This design was run with a modified .lib file in place of the original IHP SG13G2 PDK's. Gate delays, capacitances and power were changed (see the excerpt below), so these are not the results of the original IHP SG13G2. The PDK's .lef, .gds and wire RC files are unchanged.

File: src/rtl/au_seq_if.sv
// au_seq_if: command, response and AU-drive signals of the arithmetic-unit sequencer
interface au_seq_if;
  logic       cmd_valid;
  logic       cmd_ready;
  logic [1:0] cmd_op;
  logic       cmd_chain;
  logic [7:0] cmd_a;
  logic [7:0] cmd_b;
  logic       rsp_valid;
  logic       rsp_ready;
  logic [7:0] rsp_data;
  logic       rsp_gf;
  logic       rsp_err;
  logic       au_en;
  logic [3:0] ac;
  logic [7:0] a;
  logic [7:0] b;
  logic [7:0] t;
  logic       gf;
  modport master (
    output cmd_valid, cmd_op, cmd_chain, cmd_a, cmd_b, rsp_ready, t, gf,
    input  cmd_ready, rsp_valid, rsp_data, rsp_gf, rsp_err, au_en, ac, a, b
  );
  modport slave (
    input  cmd_valid, cmd_op, cmd_chain, cmd_a, cmd_b, rsp_ready, t, gf,
    output cmd_ready, rsp_valid, rsp_data, rsp_gf, rsp_err, au_en, ac, a, b
  );
endinterface

File: src/rtl/au_seq.sv
// au_seq: sequences requests onto the combinational AU and captures its result
module au_seq #(
  parameter int SETTLE_CYC = 1
) (
  input logic   clk,
  input logic   rst_n,
  au_seq_if.slave bus
);
  typedef enum logic [1:0] {IDLE, ISSUE, RESP} state_t;
  localparam logic [3:0] LAST = 4'(SETTLE_CYC - 1);
  state_t     state, state_n;
  logic [3:0] cnt, cnt_n;
  logic [7:0] acc, acc_n;
  logic       au_en_n;
  logic [3:0] ac_n;
  logic [7:0] a_n, b_n, data_n;
  logic       gf_n, err_n;
  assign bus.cmd_ready = state == IDLE;
  assign bus.rsp_valid = state == RESP;
  // state and every output register, cleared by reset in any state
  always_ff @(posedge clk) begin
    if (!rst_n) begin
      state        <= IDLE;
      cnt          <= '0;
      acc          <= '0;
      bus.au_en    <= 1'b0;
      bus.ac       <= '0;
      bus.a        <= '0;
      bus.b        <= '0;
      bus.rsp_data <= '0;
      bus.rsp_gf   <= 1'b0;
      bus.rsp_err  <= 1'b0;
    end else begin
      state        <= state_n;
      cnt          <= cnt_n;
      acc          <= acc_n;
      bus.au_en    <= au_en_n;
      bus.ac       <= ac_n;
      bus.a        <= a_n;
      bus.b        <= b_n;
      bus.rsp_data <= data_n;
      bus.rsp_gf   <= gf_n;
      bus.rsp_err  <= err_n;
    end
  end
  // next state: AU drive is loaded on accept and dropped on the capture edge
  always_comb begin
    state_n = state;
    cnt_n   = cnt;
    acc_n   = acc;
    au_en_n = bus.au_en;
    ac_n    = bus.ac;
    a_n     = bus.a;
    b_n     = bus.b;
    data_n  = bus.rsp_data;
    gf_n    = bus.rsp_gf;
    err_n   = bus.rsp_err;
    case (state)
      IDLE: if (bus.cmd_valid) begin
        if (bus.cmd_op == 2'b11) begin
          state_n = RESP;
          data_n  = '0;
          gf_n    = 1'b0;
          err_n   = 1'b1;
        end else begin
          state_n = ISSUE;
          cnt_n   = '0;
          au_en_n = 1'b1;
          ac_n    = bus.cmd_op == 2'b00 ? 4'b1000 : bus.cmd_op == 2'b01 ? 4'b1001 : 4'b0100;
          a_n     = bus.cmd_chain ? acc : bus.cmd_a;
          b_n     = bus.cmd_b;
        end
      end
      ISSUE: begin
        cnt_n = cnt + 4'd1;
        if (cnt == LAST) begin
          state_n = RESP;
          data_n  = bus.t;
          gf_n    = bus.gf;
          err_n   = 1'b0;
          acc_n   = bus.t;
          au_en_n = 1'b0;
          ac_n    = '0;
          a_n     = '0;
          b_n     = '0;
        end
      end
      RESP: state_n = bus.rsp_ready ? IDLE : RESP;
      default: state_n = IDLE;
    endcase
  end
endmodule
File: src/flat_wrapper.sv
// flat-port wrapper written by rule: the top's interface ports become plain ports
module au_seq_flat 
#(
  parameter int SETTLE_CYC = 1
)
  (clk, rst_n, bus_cmd_valid, bus_cmd_op, bus_cmd_chain, bus_cmd_a, bus_cmd_b, bus_rsp_ready, bus_t, bus_gf, bus_cmd_ready, bus_rsp_valid, bus_rsp_data, bus_rsp_gf, bus_rsp_err, bus_au_en, bus_ac, bus_a, bus_b);
  au_seq_if bus_i ();
  input logic clk;
  input logic rst_n;
  input wire logic [$bits(bus_i.cmd_valid)-1:0] bus_cmd_valid;
  input wire logic [$bits(bus_i.cmd_op)-1:0] bus_cmd_op;
  input wire logic [$bits(bus_i.cmd_chain)-1:0] bus_cmd_chain;
  input wire logic [$bits(bus_i.cmd_a)-1:0] bus_cmd_a;
  input wire logic [$bits(bus_i.cmd_b)-1:0] bus_cmd_b;
  input wire logic [$bits(bus_i.rsp_ready)-1:0] bus_rsp_ready;
  input wire logic [$bits(bus_i.t)-1:0] bus_t;
  input wire logic [$bits(bus_i.gf)-1:0] bus_gf;
  output wire logic [$bits(bus_i.cmd_ready)-1:0] bus_cmd_ready;
  output wire logic [$bits(bus_i.rsp_valid)-1:0] bus_rsp_valid;
  output wire logic [$bits(bus_i.rsp_data)-1:0] bus_rsp_data;
  output wire logic [$bits(bus_i.rsp_gf)-1:0] bus_rsp_gf;
  output wire logic [$bits(bus_i.rsp_err)-1:0] bus_rsp_err;
  output wire logic [$bits(bus_i.au_en)-1:0] bus_au_en;
  output wire logic [$bits(bus_i.ac)-1:0] bus_ac;
  output wire logic [$bits(bus_i.a)-1:0] bus_a;
  output wire logic [$bits(bus_i.b)-1:0] bus_b;
  assign bus_i.cmd_valid = bus_cmd_valid;
  assign bus_i.cmd_op = bus_cmd_op;
  assign bus_i.cmd_chain = bus_cmd_chain;
  assign bus_i.cmd_a = bus_cmd_a;
  assign bus_i.cmd_b = bus_cmd_b;
  assign bus_i.rsp_ready = bus_rsp_ready;
  assign bus_i.t = bus_t;
  assign bus_i.gf = bus_gf;
  assign bus_cmd_ready = bus_i.cmd_ready;
  assign bus_rsp_valid = bus_i.rsp_valid;
  assign bus_rsp_data = bus_i.rsp_data;
  assign bus_rsp_gf = bus_i.rsp_gf;
  assign bus_rsp_err = bus_i.rsp_err;
  assign bus_au_en = bus_i.au_en;
  assign bus_ac = bus_i.ac;
  assign bus_a = bus_i.a;
  assign bus_b = bus_i.b;
  au_seq #(.SETTLE_CYC(SETTLE_CYC)) u_core (.clk(clk), .rst_n(rst_n), .bus(bus_i));
endmodule
File: config.mk
export PLATFORM = ihp-sg13g2
export DESIGN_NAME = au_seq_flat
export DESIGN_NICKNAME = d
export VERILOG_FILES = /design/src/rtl/au_seq_if.sv /design/src/rtl/au_seq.sv /design/src/flat_wrapper.sv
export SDC_FILE = /design/constraint.sdc
export NUM_CORES = 1
export LEC_CHECK = 0
export BUFFER_PORTS_ARGS = -buffer_cell sg13g2_buf_2
export CORE_MARGIN = 24
export CORE_UTILIZATION = 57
export CTS_BUF_LIST = sg13g2_buf_16
export CTS_CLUSTER_DIAMETER = 40
export DETAILED_ROUTE_END_ITERATION = 16
export GPL_TIMING_DRIVEN = 1
export LIB_FILES = /design/modified/sg13g2_stdcell_typ_1p20V_25C.lib
export PLACE_DENSITY = 0.87
export SYNTH_ARGS = -nofsm -noshare
export SYNTH_HDL_FRONTEND = slang
export SYNTH_SLANG_ARGS = --single-unit
File: constraint.sdc
create_clock -name clk -period 2.1 [get_ports clk]
set_input_delay 0.105 -clock clk [delete_from_list [all_inputs] [get_ports clk]]
set_output_delay 0.105 -clock clk [all_outputs]
set_load 0.02 [all_outputs]
File: ihp-sg13g2_excerpts/config.mk
# Excerpt of ihp-sg13g2/config.mk
# The design's config.mk overrides what is set with ?=.
export DONT_USE_CELLS += \
sg13g2_lgcp_1 \
sg13g2_sighold \
sg13g2_slgcp_1 \
sg13g2_dfrbp_2
export CORE_MARGIN ?= 17.5
export PLACE_DENSITY ?= 0.65
export MIN_ROUTING_LAYER    ?= Metal2
export MAX_ROUTING_LAYER    ?= Metal5
File: ihp-sg13g2_excerpts/tech.lef
# Excerpt of ihp-sg13g2/lef/sg13g2_tech.lef
LAYER Metal2
  TYPE ROUTING ;
  DIRECTION VERTICAL ;
  PITCH 0.48 ;
  WIDTH 0.20 ;
END Metal2
LAYER Metal3
  TYPE ROUTING ;
  DIRECTION HORIZONTAL ;
  PITCH 0.42 ;
  WIDTH 0.20 ;
END Metal3
LAYER Metal4
  TYPE ROUTING ;
  DIRECTION VERTICAL ;
  PITCH 0.48 ;
  WIDTH 0.20 ;
END Metal4
LAYER Metal5
  TYPE ROUTING ;
  DIRECTION HORIZONTAL ;
  PITCH 0.42 ;
  WIDTH 0.20 ;
END Metal5
# Excerpt of ihp-sg13g2/lef/sg13g2_stdcell.lef
SITE CoreSite
  CLASS CORE ;
  SIZE 0.48 BY 3.78 ;
END CoreSite
File: ihp-sg13g2_excerpts/setRC.tcl
# Excerpt of ihp-sg13g2/setRC.tcl
# kohm/um and pF/um, for estimates until the routed wires are extracted.
set_layer_rc -layer Metal2 -resistance 2.53519E-03 -capacitance 1.69121E-04
set_layer_rc -layer Metal3 -resistance 1.54329E-03 -capacitance 1.82832E-04
set_layer_rc -layer Metal4 -resistance 6.31424E-04 -capacitance 1.66454E-04
set_layer_rc -layer Metal5 -resistance 6.84051E-04 -capacitance 8.57431E-05
set_wire_rc -signal -resistance 2.07259E-03 -capacitance 1.73072E-04
set_wire_rc -clock -resistance 2.48603E-03 -capacitance 1.44812E-04
File: ihp-sg13g2_excerpts/modified/cells.lib
/* modified .lib (not the original values) */
/* An excerpt, not the whole library; the values are the modified ones that the flow read. Cells:
   for some kinds of gate, the type with the most total area after synthesis of run 1. Some cells of
   the worst setup path after synthesis of run 1 are included. Delay tables are given for some arcs
   of that path, cut to the rows and columns near its slews and loads. Of an arc's conditions, only
   those that set its delay on the path are kept. Further tables are examples, with their first few
   index points only. Other cells, attributes and tables are omitted. */
/* /design/modified/sg13g2_stdcell_typ_1p20V_25C.lib (modified) */
library (sg13g2_stdcell_typ_1p20V_25C) {
  delay_model : table_lookup;
  capacitive_load_unit (1,pf);
  leakage_power_unit : "1pW";
  time_unit : "1ns";
  voltage_unit : "1V";
  nom_voltage : 1.2;
  power_lut_template (POWER_7x7ds1) {
    variable_1 : input_transition_time;
    variable_2 : total_output_net_capacitance;
  }
  lu_table_template (TIMING_DELAY_7x7ds1) {
    variable_1 : input_net_transition;
    variable_2 : total_output_net_capacitance;
  }
  power_lut_template (passive_POWER_7x1ds1) {
    variable_1 : input_transition_time;
  }
  cell (sg13g2_a21oi_1) {
    area : 9.072;
    cell_leakage_power : 131.649;
    pin (Y) {
      direction : "output";
      function : "!((A1*A2)+B1)";
      max_capacitance : 0.3;
      timing () {
        related_pin : "A1";
        timing_sense : negative_unate;
        timing_type : combinational;
        cell_rise (TIMING_DELAY_7x7ds1) {
          index_1 ("0.0186, 0.0966, 0.174");
          index_2 ("0.001, 0.0234, 0.039");
          values ( \
            "0.0333062, 0.126879, 0.190803", \
            "0.0515799, 0.149925, 0.214149", \
            "0.061583, 0.169301, 0.234343" \
          );
        }
      }
      internal_power () {
        related_pin : "B1";
        rise_power (POWER_7x7ds1) {
          index_1 ("0.0186, 0.0966, 0.174");
          index_2 ("0.001, 0.0234");
          values ( \
            "0.00174178, 0.0020893", \
            "0.00169561, 0.00189601", \
            "0.00181521, 0.00183655" \
          );
        }
      }
    }
    pin (A1) {
      direction : "input";
      capacitance : 0.00301392;
    }
    pin (A2) {
      direction : "input";
      capacitance : 0.00304949;
    }
    pin (B1) {
      direction : "input";
      capacitance : 0.00287829;
    }
  }
  cell (sg13g2_and3_1) {
    area : 12.7008;
    cell_leakage_power : 90.9304;
    pin (X) {
      direction : "output";
      function : "(A*B*C)";
      max_capacitance : 0.3;
      timing () {
        related_pin : "B";
        timing_sense : positive_unate;
        timing_type : combinational;
        cell_rise (TIMING_DELAY_7x7ds1) {
          index_1 ("0.0186, 0.0966");
          index_2 ("0.001, 0.0234");
          values ( \
            "0.100096, 0.176318", \
            "0.131079, 0.208029" \
          );
        }
      }
    }
    pin (A) {
      direction : "input";
      capacitance : 0.00256108;
    }
    pin (B) {
      direction : "input";
      capacitance : 0.00253955;
    }
    pin (C) {
      direction : "input";
      capacitance : 0.0025477;
    }
  }
  cell (sg13g2_buf_1) {
    area : 7.2576;
    cell_leakage_power : 118.039;
    pin (X) {
      direction : "output";
      function : "A";
      max_capacitance : 0.3;
    }
    pin (A) {
      direction : "input";
      capacitance : 0.00178808;
    }
  }
  cell (sg13g2_buf_2) {
    area : 9.072;
    pin (X) {
      direction : "output";
      function : "A";
      max_capacitance : 0.6;
      timing () {
        related_pin : "A";
        timing_sense : positive_unate;
        timing_type : combinational;
        cell_rise (TIMING_DELAY_7x7ds1) {
          index_1 ("0.0186, 0.0966");
          index_2 ("0.001, 0.0468");
          values ( \
            "0.0370051, 0.0832933", \
            "0.0617155, 0.108717" \
          );
        }
      }
    }
    pin (A) {
      direction : "input";
      capacitance : 0.00206922;
    }
  }
  cell (sg13g2_dfrbpq_1) {
    area : 48.9888;
    cell_leakage_power : 403.308;
    pin (Q) {
      direction : "output";
      function : "IQ";
      max_capacitance : 0.3;
      timing () {
        related_pin : "CLK";
        timing_sense : non_unate;
        timing_type : rising_edge;
        cell_fall (TIMING_DELAY_7x7ds1) {
          index_1 ("0.0186, 0.0966, 0.174");
          index_2 ("0.001, 0.0234, 0.039");
          values ( \
            "0.115714, 0.156838, 0.182798", \
            "0.143921, 0.18514, 0.211202", \
            "0.162883, 0.20408, 0.230114" \
          );
        }
      }
    }
    pin (CLK) {
      direction : "input";
      capacitance : 0.00246502;
      internal_power () {
        rise_power (passive_POWER_7x1ds1) {
          index_1 ("0.0186, 0.0966");
          values ( \
            "0.00651761, 0.00628969" \
          );
        }
      }
    }
    pin (D) {
      direction : "input";
      capacitance : 0.00126346;
    }
    pin (RESET_B) {
      direction : "input";
      capacitance : 0.00452713;
    }
    ff (IQ,IQN) {
      clear : "RESET_B'";
      clocked_on : "CLK";
      next_state : "D";
    }
  }
  cell (sg13g2_inv_1) {
    area : 5.4432;
    cell_leakage_power : 73.0837;
    pin (Y) {
      direction : "output";
      function : "!(A)";
      max_capacitance : 0.3;
      timing () {
        related_pin : "A";
        timing_sense : negative_unate;
        timing_type : combinational;
        cell_rise (TIMING_DELAY_7x7ds1) {
          index_1 ("0.0186, 0.0966, 0.174");
          index_2 ("0.001, 0.0234, 0.039");
          values ( \
            "0.0220042, 0.0908397, 0.137107", \
            "0.0426217, 0.136296, 0.184406", \
            "0.0529215, 0.172302, 0.226024" \
          );
        }
      }
    }
    pin (A) {
      direction : "input";
      capacitance : 0.00306817;
    }
  }
  cell (sg13g2_mux2_1) {
    area : 18.144;
    cell_leakage_power : 199.535;
    pin (X) {
      direction : "output";
      function : "(!S*A0)+(S*A1)";
      max_capacitance : 0.3;
      timing () {
        related_pin : "A0";
        timing_sense : positive_unate;
        timing_type : combinational;
        cell_rise (TIMING_DELAY_7x7ds1) {
          index_1 ("0.0186, 0.0966, 0.174");
          index_2 ("0.001, 0.0234, 0.039");
          values ( \
            "0.0443246, 0.0839456, 0.10885", \
            "0.0642493, 0.104057, 0.129016", \
            "0.0778078, 0.118117, 0.143155" \
          );
        }
      }
    }
    pin (A0) {
      direction : "input";
      capacitance : 0.00280836;
    }
    pin (A1) {
      direction : "input";
      capacitance : 0.00291346;
    }
    pin (S) {
      direction : "input";
      capacitance : 0.00510081;
    }
  }
  cell (sg13g2_nand2_1) {
    area : 7.2576;
    cell_leakage_power : 73.121;
    pin (Y) {
      direction : "output";
      function : "!(A*B)";
      max_capacitance : 0.3;
      internal_power () {
        related_pin : "B";
        rise_power (POWER_7x7ds1) {
          index_1 ("0.0186, 0.0966, 0.174");
          index_2 ("0.001, 0.0234, 0.039");
          values ( \
            "0.00101662, 0.00109351, 0.00108065", \
            "0.000937114, 0.00102257, 0.00102527", \
            "0.000997746, 0.000990427, 0.00100977" \
          );
        }
      }
    }
    pin (A) {
      direction : "input";
      capacitance : 0.00227988;
    }
    pin (B) {
      direction : "input";
      capacitance : 0.00235271;
    }
  }
  cell (sg13g2_nand4_1) {
    area : 10.8864;
    pin (Y) {
      direction : "output";
      function : "!(A*B*C*D)";
      max_capacitance : 0.3;
      timing () {
        related_pin : "D";
        timing_sense : negative_unate;
        timing_type : combinational;
        cell_fall (TIMING_DELAY_7x7ds1) {
          index_1 ("0.0186, 0.0966");
          index_2 ("0.001, 0.0234");
          values ( \
            "0.0871041, 0.273935", \
            "0.114234, 0.304484" \
          );
        }
      }
    }
    pin (A) {
      direction : "input";
      capacitance : 0.00226811;
    }
    pin (B) {
      direction : "input";
      capacitance : 0.00237817;
    }
    pin (C) {
      direction : "input";
      capacitance : 0.00239297;
    }
    pin (D) {
      direction : "input";
      capacitance : 0.00236948;
    }
  }
  cell (sg13g2_nor2_1) {
    area : 7.2576;
    cell_leakage_power : 89.5574;
    pin (Y) {
      direction : "output";
      function : "!(A+B)";
      max_capacitance : 0.3;
    }
    pin (A) {
      direction : "input";
      capacitance : 0.0031319;
    }
    pin (B) {
      direction : "input";
      capacitance : 0.00300663;
    }
  }
  cell (sg13g2_nor2_2) {
    area : 10.8864;
    pin (Y) {
      direction : "output";
      function : "!(A+B)";
      max_capacitance : 0.3;
      timing () {
        related_pin : "A";
        timing_sense : negative_unate;
        timing_type : combinational;
        cell_rise (TIMING_DELAY_7x7ds1) {
          index_1 ("0.0186, 0.0966");
          index_2 ("0.001, 0.0234, 0.039");
          values ( \
            "0.0307278, 0.0828383, 0.118217", \
            "0.0489279, 0.10678, 0.14278" \
          );
        }
      }
    }
    pin (A) {
      direction : "input";
      capacitance : 0.00597742;
    }
    pin (B) {
      direction : "input";
      capacitance : 0.00577245;
    }
  }
  cell (sg13g2_o21ai_1) {
    area : 9.072;
    cell_leakage_power : 94.98;
    pin (Y) {
      direction : "output";
      function : "!((A1+A2)*B1)";
      max_capacitance : 0.3;
      timing () {
        related_pin : "B1";
        timing_sense : negative_unate;
        timing_type : combinational;
        when : "(!A1 * A2)";
        cell_rise (TIMING_DELAY_7x7ds1) {
          index_1 ("0.0186, 0.0966");
          index_2 ("0.001, 0.0234");
          values ( \
            "0.0267355, 0.10594", \
            "0.0509918, 0.150201" \
          );
        }
      }
    }
    pin (A1) {
      direction : "input";
      capacitance : 0.00259609;
    }
    pin (A2) {
      direction : "input";
      capacitance : 0.00257226;
    }
    pin (B1) {
      direction : "input";
      capacitance : 0.00247142;
    }
  }
  cell (sg13g2_tiehi) {
    area : 7.2576;
    cell_leakage_power : 54.5821;
    pin (L_HI) {
      direction : "output";
      function : "1";
    }
  }
}
The following results are with the modified .lib, not the original.
### Cells and area after synthesis of run 1, for the excerpt's cell types

Instances and area:

| library cell | number | area of all instances (µm²) |
|---|---|---|
| dfrbpq_1 | 44 | 2155.5 |
| nand2_1 | 41 | 297.6 |
| a21oi_1 | 28 | 254.0 |
| o21ai_1 | 26 | 235.9 |
| mux2_1 | 9 | 163.3 |
| buf_1 | 14 | 101.6 |
| nor2_1 | 13 | 94.3 |
| nand4_1 | 4 | 43.5 |
| buf_2 | 3 | 27.2 |
| inv_1 | 3 | 16.3 |
| and3_1 | 1 | 12.7 |
| nor2_2 | 1 | 10.9 |
| tiehi | 1 | 7.3 |
| other types (12) | 40 | 435.4 |
| all cells | 228 | 3855.6 |

### Worst setup path after synthesis of run 1, arc by arc

OpenSTA, ideal clock, no wires.

| start of the path | value |
|---|---|
| path kind | reg2reg |
| clock arrival at the launching flip-flop | 0.0000 ns |

Arcs:

| library cell | arc | edge in and out | input slew (ns) | fanout | load capacitance (pF) | cell delay (ns) |
|---|---|---|---|---|---|---|
| dfrbpq_1 | CLK to Q | rise to fall | 0.0000 | 1 | 0.0132 | 0.1314 |
| buf_16 | A to X | fall to fall | 0.0372 | 8 | 0.0228 | 0.0501 |
| nor2_2 | A to Y | fall to rise | 0.0138 | 3 | 0.0250 | 0.0851 |
| and3_1 | B to X | rise to rise | 0.0956 | 2 | 0.0039 | 0.1407 |
| buf_2 | A to X | rise to rise | 0.0369 | 10 | 0.0247 | 0.0668 |
| nand4_1 | D to Y | rise to fall | 0.0406 | 1 | 0.0024 | 0.1065 |
| o21ai_1 | B1 to Y | fall to rise | 0.0724 | 1 | 0.0012 | 0.0445 |

| at the end point | value |
|---|---|
| data arrival time | 0.6252 ns |
| required time | 2.0050 ns |
| setup slack | 1.3798 ns |

The following results are with the modified .lib, not the original.
==> metrics, run 1 <==
Peak Freq=1.06 GHz; R2R Setup Slk=1.16 ns; die area=17000 um^2; Total GRT Usage=6.69%; Fin. Hold Viols=0; Clock Path Buffers=2; final hold slack=0.137 ns; Num CTS Buffers=9; hpwl dp=6550 um; RSZ-0062 raised after global routing=no; Post-Syn Instances=228; NumNets Final=379; Clock power frac=46.0%; Sequential Power Share=43.3%; Vias=1879; HP Class=in -> reg; Comb pwr share=10.7%; Worst Path Arrival=0.95 ns; CP max-delay cell=nand3_1; initial antenna violation count=0; Crit path max-delay family=simple AND/OR/NAND/NOR gates; R2R cell count=7; kind of critical path=reg -> reg; Final setup viols=0; number of nets with antenna violations after routing=0; worst path cell trace=nor2_2, nand3_1, buf_1, buf_1, buf_1, o21ai_1, nor2_1; max_cap viols=0; CP Buf/Inv Count=3; Setup TNS=0 ns; routability congestion estimate from global placement=0.519; Die Y=130 um; Site Rows=21; Slew @ Worst Pin=0.193 ns; Iter 0 DRT Violations=140; main flop type after synthesis=dfrbpq_1; Clock Pin Slew Worst Setup and Hold Paths=0.01 ns; final instance area=5120 um^2; I/O Buffers=63; critical path startpoint category=flip-flop; syn_area_per_cell=16.9 um^2; global-route wire length before repair=12700 um; Worst setup EP type=flip-flop; Worst path depth=7; dpl cells=336; initial core utilization=59.2%; floorplan core area=6520 um^2; DP Worst Slack=1.22 ns; num tapcells=0; FF/Latch Area=2160 um^2; area of the multi-input gates=1470 um^2; Setup Buffers After CTS=0; maximum fanout along the worst path=8; Residual DRC=0; Max H-tree Level=3; LEAKAGE=0.117 uW; Slew HR=92.3%; hold path depth=3; total gr overflow=0; Final WS setup=1.16 ns; Pre-antenna DRT Iters=4; Area contributors post-synth=dfrbpq_1, nand2_1, a21oi_1, o21ai_1, nand3_1; Routed WL=8190 um; Clock Latency Late Sink=0.10 ns; fin crit period=0.944 ns; status=finished, final reports clean; most frequent CP cell=buf_1; I/O Pins=65; area grow syn2layout=32.9%; Filler Cell Count=271; period utilization=45.0%; CTS sink cnt=44; ANT cells=0; Post-CTS Resized=0; top-area cell type share of the netlist area=55.9%; Seq cells post-synth=44; Yosys cell types=25; final std cells w/o fill=349; sw power=362 uW; hold_buf cts=0; mapped cell area=3860 um^2; critical path required time=2.11 ns; power density cells=328 nW/um^2; Routed wire per std cell=23.5 um; sequential fraction of the synthesis area=55.9%; Internal=1320 uW; proportion of layout cells with a drive suffix above 1=21.8%; Yosys top cell by area=dfrbpq_1; sw frac=21.6%; CTS tree=done; Area after DPL=4690 um^2; die span in x=130 um; largest net degree at the start of global routing=9; YS warnings=1; number of global-route vias before repair=1897; CP peak stage delay=0.19 ns; Via density=5.38; skew final=0.00261 ns; max-fanout violation count=0; root buf cell=buf_16; Final Slew Violations=0; Worst VDD drop=2750 uV
tightest hold or removal path: cells and delay by family:
family                 cells  cell delay [ns]
and+or+nand+nor            1             0.03
AOI/OAI and AO/OA          1             0.03
buffers and inverters      1             0.04
Yosys cell counts (2+ instances only):
cell type and n:
dfrbpq_1 44, nand2_1 41, a21oi_1 28, o21ai_1 26
nand3_1 21, buf_1 14, nor2_1 13, mux2_1 9
nand2b_1 8, nand4_1 4, buf_2 3, inv_1 3
nor2b_1 2
per-stage QoR:
stage | utilization [%] | total power, uW
final | 78.6 | 1680
after global routing | 78.6 | 1740
after CTS | 78.6 | 1690
after detailed placement | 72.0 | 906
after global placement | 72.0 | 900
after floorplan | - | 836
kinds of logic after synthesis:
| kind of cell | count (synthesis) | share of synthesized area (%) |
|---|---|---|
| buffers and inverters | 22 | 5.55 |
| other | 2 | 0.376 |
| AO/OA/AOI/OAI | 55 | 13.0 |
| multiplexers | 9 | 4.24 |
| flip-flops | 44 | 55.9 |
| AND/OR/NAND/NOR | 96 | 20.9 |
metal layers:
metal	vias up	routed length [um]	GRT usage, %	part of all wire, %
Metal1	1002	-	-	-
Metal2	840	4670	18.1	57
Metal3	37	3350	9.59	41
Metal4	0	165	0.107	2.0
Metal5	-	0	0	0
layout make-up:
type | instances | share of cell area [%]
clock buffers | 9 | 7.97
flip-flops and latches | 44 | 42.1
tie cells | 45 | 6.37
inverters | 3 | 0.319
clock inverters | 4 | 0.425
multi-input cells | 160 | 28.7
repair buffers | 84 | 14.1
layout by cell type (no fill, tap or decap), types with 2 or more instances in the layout:
cell,synthesis,layout
buf_2,3,63
dfrbpq_1,44,44
tiehi,1,44
nand2_1,41,41
a21oi_1,28,28
o21ai_1,26,26
nand3_1,21,21
buf_1,14,21
nor2_1,13,13
mux2_1,9,9
buf_16,1,9
nand2b_1,8,8
inv_1,3,7
nand4_1,4,4
nor2b_1,2,2
power by group through the flow:
stage	clock network [uW]	logic [uW]	registers [uW]
2_1_floorplan	0	90.2	746
3_3_place_gp	0	172	728
3_5_place_dp	0	176	729
4_1_cts	782	179	727
5_1_grt	813	201	731
6_report	772	180	727
state kept, by name, indices dropped and copies added (netlist names):
name and cells:
u_core.bus.ac 3, u_core.state 2, u_core.bus.a 8, u_core.bus.b 8, u_core.cnt 4, u_core.bus.rsp_err 1, u_core.acc 8, u_core.bus.rsp_gf 1
u_core.bus.rsp_data 8, u_core.bus.au_en 1
final timing paths:
kind,startpoint,to
setup reg to reg,u_core.state[1],u_core.bus.a[5]
setup / recovery,u_core.state[1],u_core.bus.a[5]
hold reg to reg,u_core.bus.au_en,u_core.bus.au_en
hold / removal,bus_cmd_b[3],u_core.bus.b[3]
No activity file was read; power rests on OpenSTA's default activity.
==> run 2: changes to the inputs <==
--- a/config.mk
+++ b/config.mk
@@ -5,15 +5,16 @@
 export SDC_FILE = /design/constraint.sdc
 export NUM_CORES = 1
 export LEC_CHECK = 0
+export ABC_AREA = 1
 export BUFFER_PORTS_ARGS = -buffer_cell sg13g2_buf_2
 export CORE_MARGIN = 24
-export CORE_UTILIZATION = 57
+export CORE_UTILIZATION = 51
 export CTS_BUF_LIST = sg13g2_buf_16
 export CTS_CLUSTER_DIAMETER = 40
 export DETAILED_ROUTE_END_ITERATION = 16
 export GPL_TIMING_DRIVEN = 1
 export LIB_FILES = /design/modified/sg13g2_stdcell_typ_1p20V_25C.lib
-export PLACE_DENSITY = 0.87
+export PLACE_DENSITY = 0.8
 export SYNTH_ARGS = -nofsm -noshare
 export SYNTH_HDL_FRONTEND = slang
 export SYNTH_SLANG_ARGS = --single-unit
==> constraint.sdc (replaced) <==
create_clock -name clk -period 0.87 [get_ports clk]
set_input_delay 0.0435 -clock clk [delete_from_list [all_inputs] [get_ports clk]]
set_output_delay 0.0435 -clock clk [all_outputs]
set_load 0.02 [all_outputs]
The following results are with the modified .lib, not the original.
==> metrics, run 2 <==
Post-Syn Instances=201 (-12%); die span in x=132 um (+1.2%); most common cell after layout, fill and taps aside=buf_2; Worst VDD drop=11200 uV (+310%); global-route wire length before repair=11800 um (-6.6%); Total Power=4060 uW (+140%); Worst setup EP type=flip-flop; period utilization=89.9% (+45 points); fin util=74.7% (-3.9 points); floorplan core area=6630 um^2 (+1.8%); HP Class=in -> reg; critical path startpoint category=flip-flop; Num CTS Buffers=9 (unchanged); top-area cell type share of the netlist area=60.1% (+4.2 points); Area contributors post-synth=dfrbpq_1, nor2_1, a21oi_1, a22oi_1, mux2_1; critical path required time=0.87 ns (-1.24 ns); hpwl dp=5910 um (-9.6%); status=finished, final reports clean; largest net degree at the start of global routing=9 (unchanged); Slew HR=94.2% (+1.9 points); Via density=5.04 (-6.3%); number of nets with antenna violations after routing=0 (unchanged); final std cells w/o fill=329 (-5.7%); NumNets Final=359 (-5.3%); R2R cell count=8 (+1); hold_buf cts=0 (unchanged); Fin. Hold Viols=0 (unchanged); fin crit period=0.782 ns (-0.162 ns); power density cells=819 nW/um^2 (+150%); root buf cell=buf_16; Routed wire per std cell=22.6 um (-3.6%); initial core utilization=54.1% (-5.1 points); reg-to-reg startpoint=u_core.state[1]; CTS tree=done; dpl cells=314 (-6.5%); syn_area_per_cell=17.8 um^2 (+5.5%); FF/Latch Area=2160 um^2 (unchanged); maximum fanout along the worst path=8 (unchanged); area of the multi-input gates=1250 um^2 (-15%); Setup crit start=u_core.state[1]; num tapcells=0 (unchanged); Peak Freq=1.28 GHz (+21%); Clock Path Buffers=2 (unchanged); YS warnings=1 (unchanged); I/O Pins=65 (unchanged); Site Rows=21 (unchanged); mapped cell area=3590 um^2 (-7.0%); I/O Buffers=63 (unchanged); kind of critical path=reg -> reg; sequential fraction of the synthesis area=60.1% (+4.2 points); Final setup viols=0 (unchanged); skew final=0.00200 ns (-0.000612 ns); hold path depth=3 (unchanged); Synth top cells by count=dfrbpq_1, nor2_1, a21oi_1; Clock Pin Slew Worst Setup and Hold Paths=0.01 ns (about the same); Clock Latency Late Sink=0.09 ns (about the same); ANT cells=0 (unchanged); Slew @ Worst Pin=0.146 ns (-0.0465 ns); routability congestion estimate from global placement=0.530 (+2.0%); Filler Cell Count=300 (+11%); Routed WL=7440 um (-9.1%); Final Slew Violations=0 (unchanged); CTS sink cnt=44 (unchanged); Worst Path Arrival=0.79 ns (-0.16 ns); Vias=1659 (-12%); Seq cells post-synth=44 (unchanged); total gr overflow=0 (unchanged); main flop type after synthesis=dfrbpq_1; number of global-route vias before repair=1843 (-2.8%); Pre-antenna DRT Iters=4 (unchanged); Total GRT Usage=6.16% (-0.53 points); most frequent cells in the layout=buf_2, dfrbpq_1, tiehi, nor2_1, a21oi_1; initial antenna violation count=0 (unchanged); final hold slack=0.0838 ns (-0.0534 ns); area grow syn2layout=38.2%; hold_sp=bus_cmd_b[5]; RSZ-0062 raised after global routing=yes; Max H-tree Level=3 (unchanged); max-fanout violation count=0 (unchanged); Iter 0 DRT Violations=111 (-21%); LEAKAGE=0.132 uW (+13%); die area=17400 um^2 (+2.5%); Yosys top cell by area=dfrbpq_1; Residual DRC=0 (unchanged); max_cap viols=0 (unchanged); proportion of layout cells with a drive suffix above 1=27.1% (+5.3 points); Die Y=132 um (+1.2%); Yosys cell types=23 (-8.0%)
## run 2: timing repair
action	in CTS	in global routing
gates resized for setup	0	7
setup buffers	0	2
setup endpoints to repair	0	25
## run 2: final cells by class
class / count / area share [%]
repair buffers: 82 / 14.5
multi-input cells: 133 / 25.2
flip-flops and latches: 44 / 43.5
clock buffers: 9 / 8.24
clock inverters: 4 / 0.439
tie cells: 45 / 6.59
inverters: 12 / 1.57
## run 2: worst paths after layout
kind	endpoint	slack (ns)
worst max-delay path	u_core.bus.rsp_data[7]	0.09
worst min register to register	u_core.bus.rsp_gf	0.21
worst min-delay path	u_core.bus.b[5]	0.08
worst max register to register	u_core.bus.rsp_data[7]	0.09
## run 2: critical path, cell delays in order, from the launching register on
cell	delay (ns)
dfrbpq_1	0.15
inv_4	0.04
nand2_2	0.11
a21oi_1	0.11
nor2b_2	0.06
nand2_2	0.04
buf_2	0.08
a21oi_1	0.06
nor2_1	0.05
## run 2: power breakdown
group | internal [uW] | switching, uW
combinational | 165 | 283
clock | 1320 | 546
sequential | 1710 | 39.8
## run 2: cells by family after synthesis
logic type,after synthesis,synth area share [%]
simple gates,77,17.4
flops,44,60.1
mux,8,4.05
compound gates,48,13.1
other cells,2,0.405
buf+inv,22,4.91
## run 2: routing by layer
layer | global-route usage (%) | wire length (um) | vias up
Metal4 | 0 | 110 | 0
Metal5 | 0 | 0 | -
Metal2 | 16.0 | 4070 | 715
Metal3 | 9.41 | 3260 | 23
Metal1 | - | - | 921
## run 2: per-stage QoR
step	area (um^2)	TNS (ns)	worst slack, ns
after CTS	4920	0	0.0417
after detailed placement	4490	0	0.0455
after global routing	4960	-0.000278	-0.000278
final	4960	0	0.0881
after global placement	4490	0	0.0716
after floorplan	3900	0	0.166
==> run 3: changes to the inputs <==
--- a/config.mk
+++ b/config.mk
@@ -8,13 +8,12 @@
 export ABC_AREA = 1
 export BUFFER_PORTS_ARGS = -buffer_cell sg13g2_buf_2
 export CORE_MARGIN = 24
-export CORE_UTILIZATION = 51
+export CORE_UTILIZATION = 30
 export CTS_BUF_LIST = sg13g2_buf_16
 export CTS_CLUSTER_DIAMETER = 40
 export DETAILED_ROUTE_END_ITERATION = 16
 export GPL_TIMING_DRIVEN = 1
 export LIB_FILES = /design/modified/sg13g2_stdcell_typ_1p20V_25C.lib
-export PLACE_DENSITY = 0.8
 export SYNTH_ARGS = -nofsm -noshare
 export SYNTH_HDL_FRONTEND = slang
 export SYNTH_SLANG_ARGS = --single-unit
The following results are with the modified .lib, not the original.
==> metrics, run 3 (same netlist as run 2, synthesis figures left out) <==
initial antenna violation count=0 (unchanged); RSZ-0062 raised after global routing=no; Residual DRC=0 (unchanged); max-fanout violation count=0 (unchanged); Worst Path Arrival=0.79 ns (about the same); Iter 0 DRT Violations=67 (-40%); area of the multi-input gates=1240 um^2 (-0.58%); sw power=895 uW (+3.0%); critical path required time=0.88 ns (about the same); global-route wire length before repair=11800 um (-0.79%); Max H-tree Level=3 (unchanged); dpl cells=316 (+0.64%); routability congestion estimate from global placement=0.491 (-7.4%); status=finished, final reports clean; hold path depth=3 (unchanged); critical path startpoint category=flip-flop; number of nets with antenna violations after routing=0 (unchanged); hold_buf cts=0 (unchanged); Final Slew Violations=0 (unchanged); hpwl dp=6420 um (+8.6%); I/O Buffers=63 (unchanged); R2R cell count=9 (+1); Slew HR=93.6% (-0.60 points); Pre-antenna DRT Iters=4 (unchanged); most common cell after layout, fill and taps aside=buf_2; number of global-route vias before repair=1777 (-3.6%); Clock Pin Slew Worst Setup and Hold Paths=0.01 ns (about the same); ANT cells=0 (unchanged); CTS tree=done; Sequential Power Share=42.7% (-0.4 points); Peak Freq=1.27 GHz (-0.65%); Filler Cell Count=725 (+140%); wire length on Metal4=64 um (-42%); Via density=5.00 (-0.84%); die span in x=157 um (+19%); num tapcells=0 (unchanged); Clock power frac=46.2% (+0.3 points); Clock Latency Late Sink=0.10 ns (about the same); final instance area=4990 um^2 (+0.66%); total gr overflow=0 (unchanged); kind of critical path=reg -> reg; Total GRT Usage=4.51% (-1.7 points); Routed WL=7850 um (+5.4%); most frequent cells in the layout=buf_2, nor2_1, dfrbpq_1, tiehi, a21oi_1; I/O Pins=65 (unchanged); Vias=1675 (+0.96%); root buf cell=buf_16; period utilization=90.5% (+0.59 points); max_cap viols=0 (unchanged); area grow syn2layout=39.1%; sw frac=21.9% (+0.48 points); Setup TNS=0 ns (unchanged); floorplan core area=11500 um^2 (+74%); HP Class=in -> reg; die area=24700 um^2 (+42%); Slew @ Worst Pin=0.161 ns (+0.0150 ns); Site Rows=28 (+33%); largest net degree at the start of global routing=9 (unchanged); proportion of layout cells with a drive suffix above 1=25.4% (-1.7 points); Comb pwr share=11.0% (about the same); wire length on Metal2=4030 um (-1.1%); LEAKAGE=0.409 uW (+210%); Fin. Hold Viols=0 (unchanged); Area after DPL=4510 um^2 (+0.32%); Die Y=157 um (+19%); maximum fanout along the worst path=5 (-3); NumNets Final=365 (+1.7%); Final setup viols=0 (unchanged); skew final=0.00191 ns (-0.0000897 ns); Worst setup EP type=flip-flop; FF/Latch Area=2160 um^2 (unchanged); fin crit period=0.787 ns (+0.00511 ns); Clock Path Buffers=2 (unchanged); Metal3 wire length=3750 um (+15%); Worst VDD drop=6130 uV (-45%); Num CTS Buffers=9 (unchanged); Routed wire per std cell=23.4 um (+3.5%); initial core utilization=31.1% (-23 points); Final WS setup=0.0830 ns (-0.00511 ns); DP Worst Slack=0.0536 ns (+0.00807 ns); power density cells=819 nW/um^2 (about the same); Internal=3190 uW (+0.10%); CTS sink cnt=44 (unchanged); final std cells w/o fill=335 (+1.8%)
## run 3: per-layer routing
layer | track usage [%] | up-vias | share of wire [%]
Metal4 | 0 | 0 | 0.82
Metal2 | 10.6 | 722 | 51
Metal1 | - | 937 | -
Metal5 | 0 | - | 0
Metal3 | 7.74 | 16 | 48
## run 3: final timing paths
check	start	endpoint	slack, ns
worst max register to register	u_core.state[1]	u_core.bus.rsp_data[1]	0.08
worst min register to register	u_core.bus.rsp_gf	u_core.bus.rsp_gf	0.21
worst min-delay path	bus_cmd_b[1]	u_core.bus.b[1]	0.08
worst max-delay path	u_core.state[1]	u_core.bus.rsp_data[1]	0.08
## run 3: layout make-up
cell class                 count  area share, %
clock buffer                   9           8.18
clock inverter                 4          0.437
inverter                      12           1.56
multi-input combinational    133           24.8
sequential                    44           43.2
tie                           45           6.55
timing repair buffer          88           15.2
## run 3: what timing repair did
| item | in CTS | in global routing |
|---|---|---|
| gates resized for setup | 0 | 2 |
| hold endpoints to repair | 0 | 0 |
| setup endpoints to repair | 0 | 9 |
| setup buffers | 0 | 6 |
## run 3: metrics by stage
step	hold WS, ns	utilization (%)	total power, uW
global route	0.0758	43.3	4280
detailed placement	0.178	39.1	2200
finish	0.0813	43.3	4090
floorplan	0.131	-	2020
global placement	0.177	39.1	2190
CTS	0.0712	42.8	4130
## run 3: worst max-delay path, cell delays in order, from the launching register on
cell      delay (ns)
dfrbpq_1        0.17
inv_4           0.04
nand2_2         0.05
buf_1           0.06
a21oi_1         0.04
nor2b_2         0.08
nand2_2         0.10
buf_1           0.08
a21oi_1         0.05
nor2_1          0.02
## run 3: power groups by stage
stage          Clock (uW)  Sequential (uW)  Combinational, uW
4_1_cts              1930             1750                445
5_1_grt              2010             1760                510
6_report             1890             1750                451
2_1_floorplan           0             1790                231
3_5_place_dp            0             1750                444
3_3_place_gp            0             1750                438
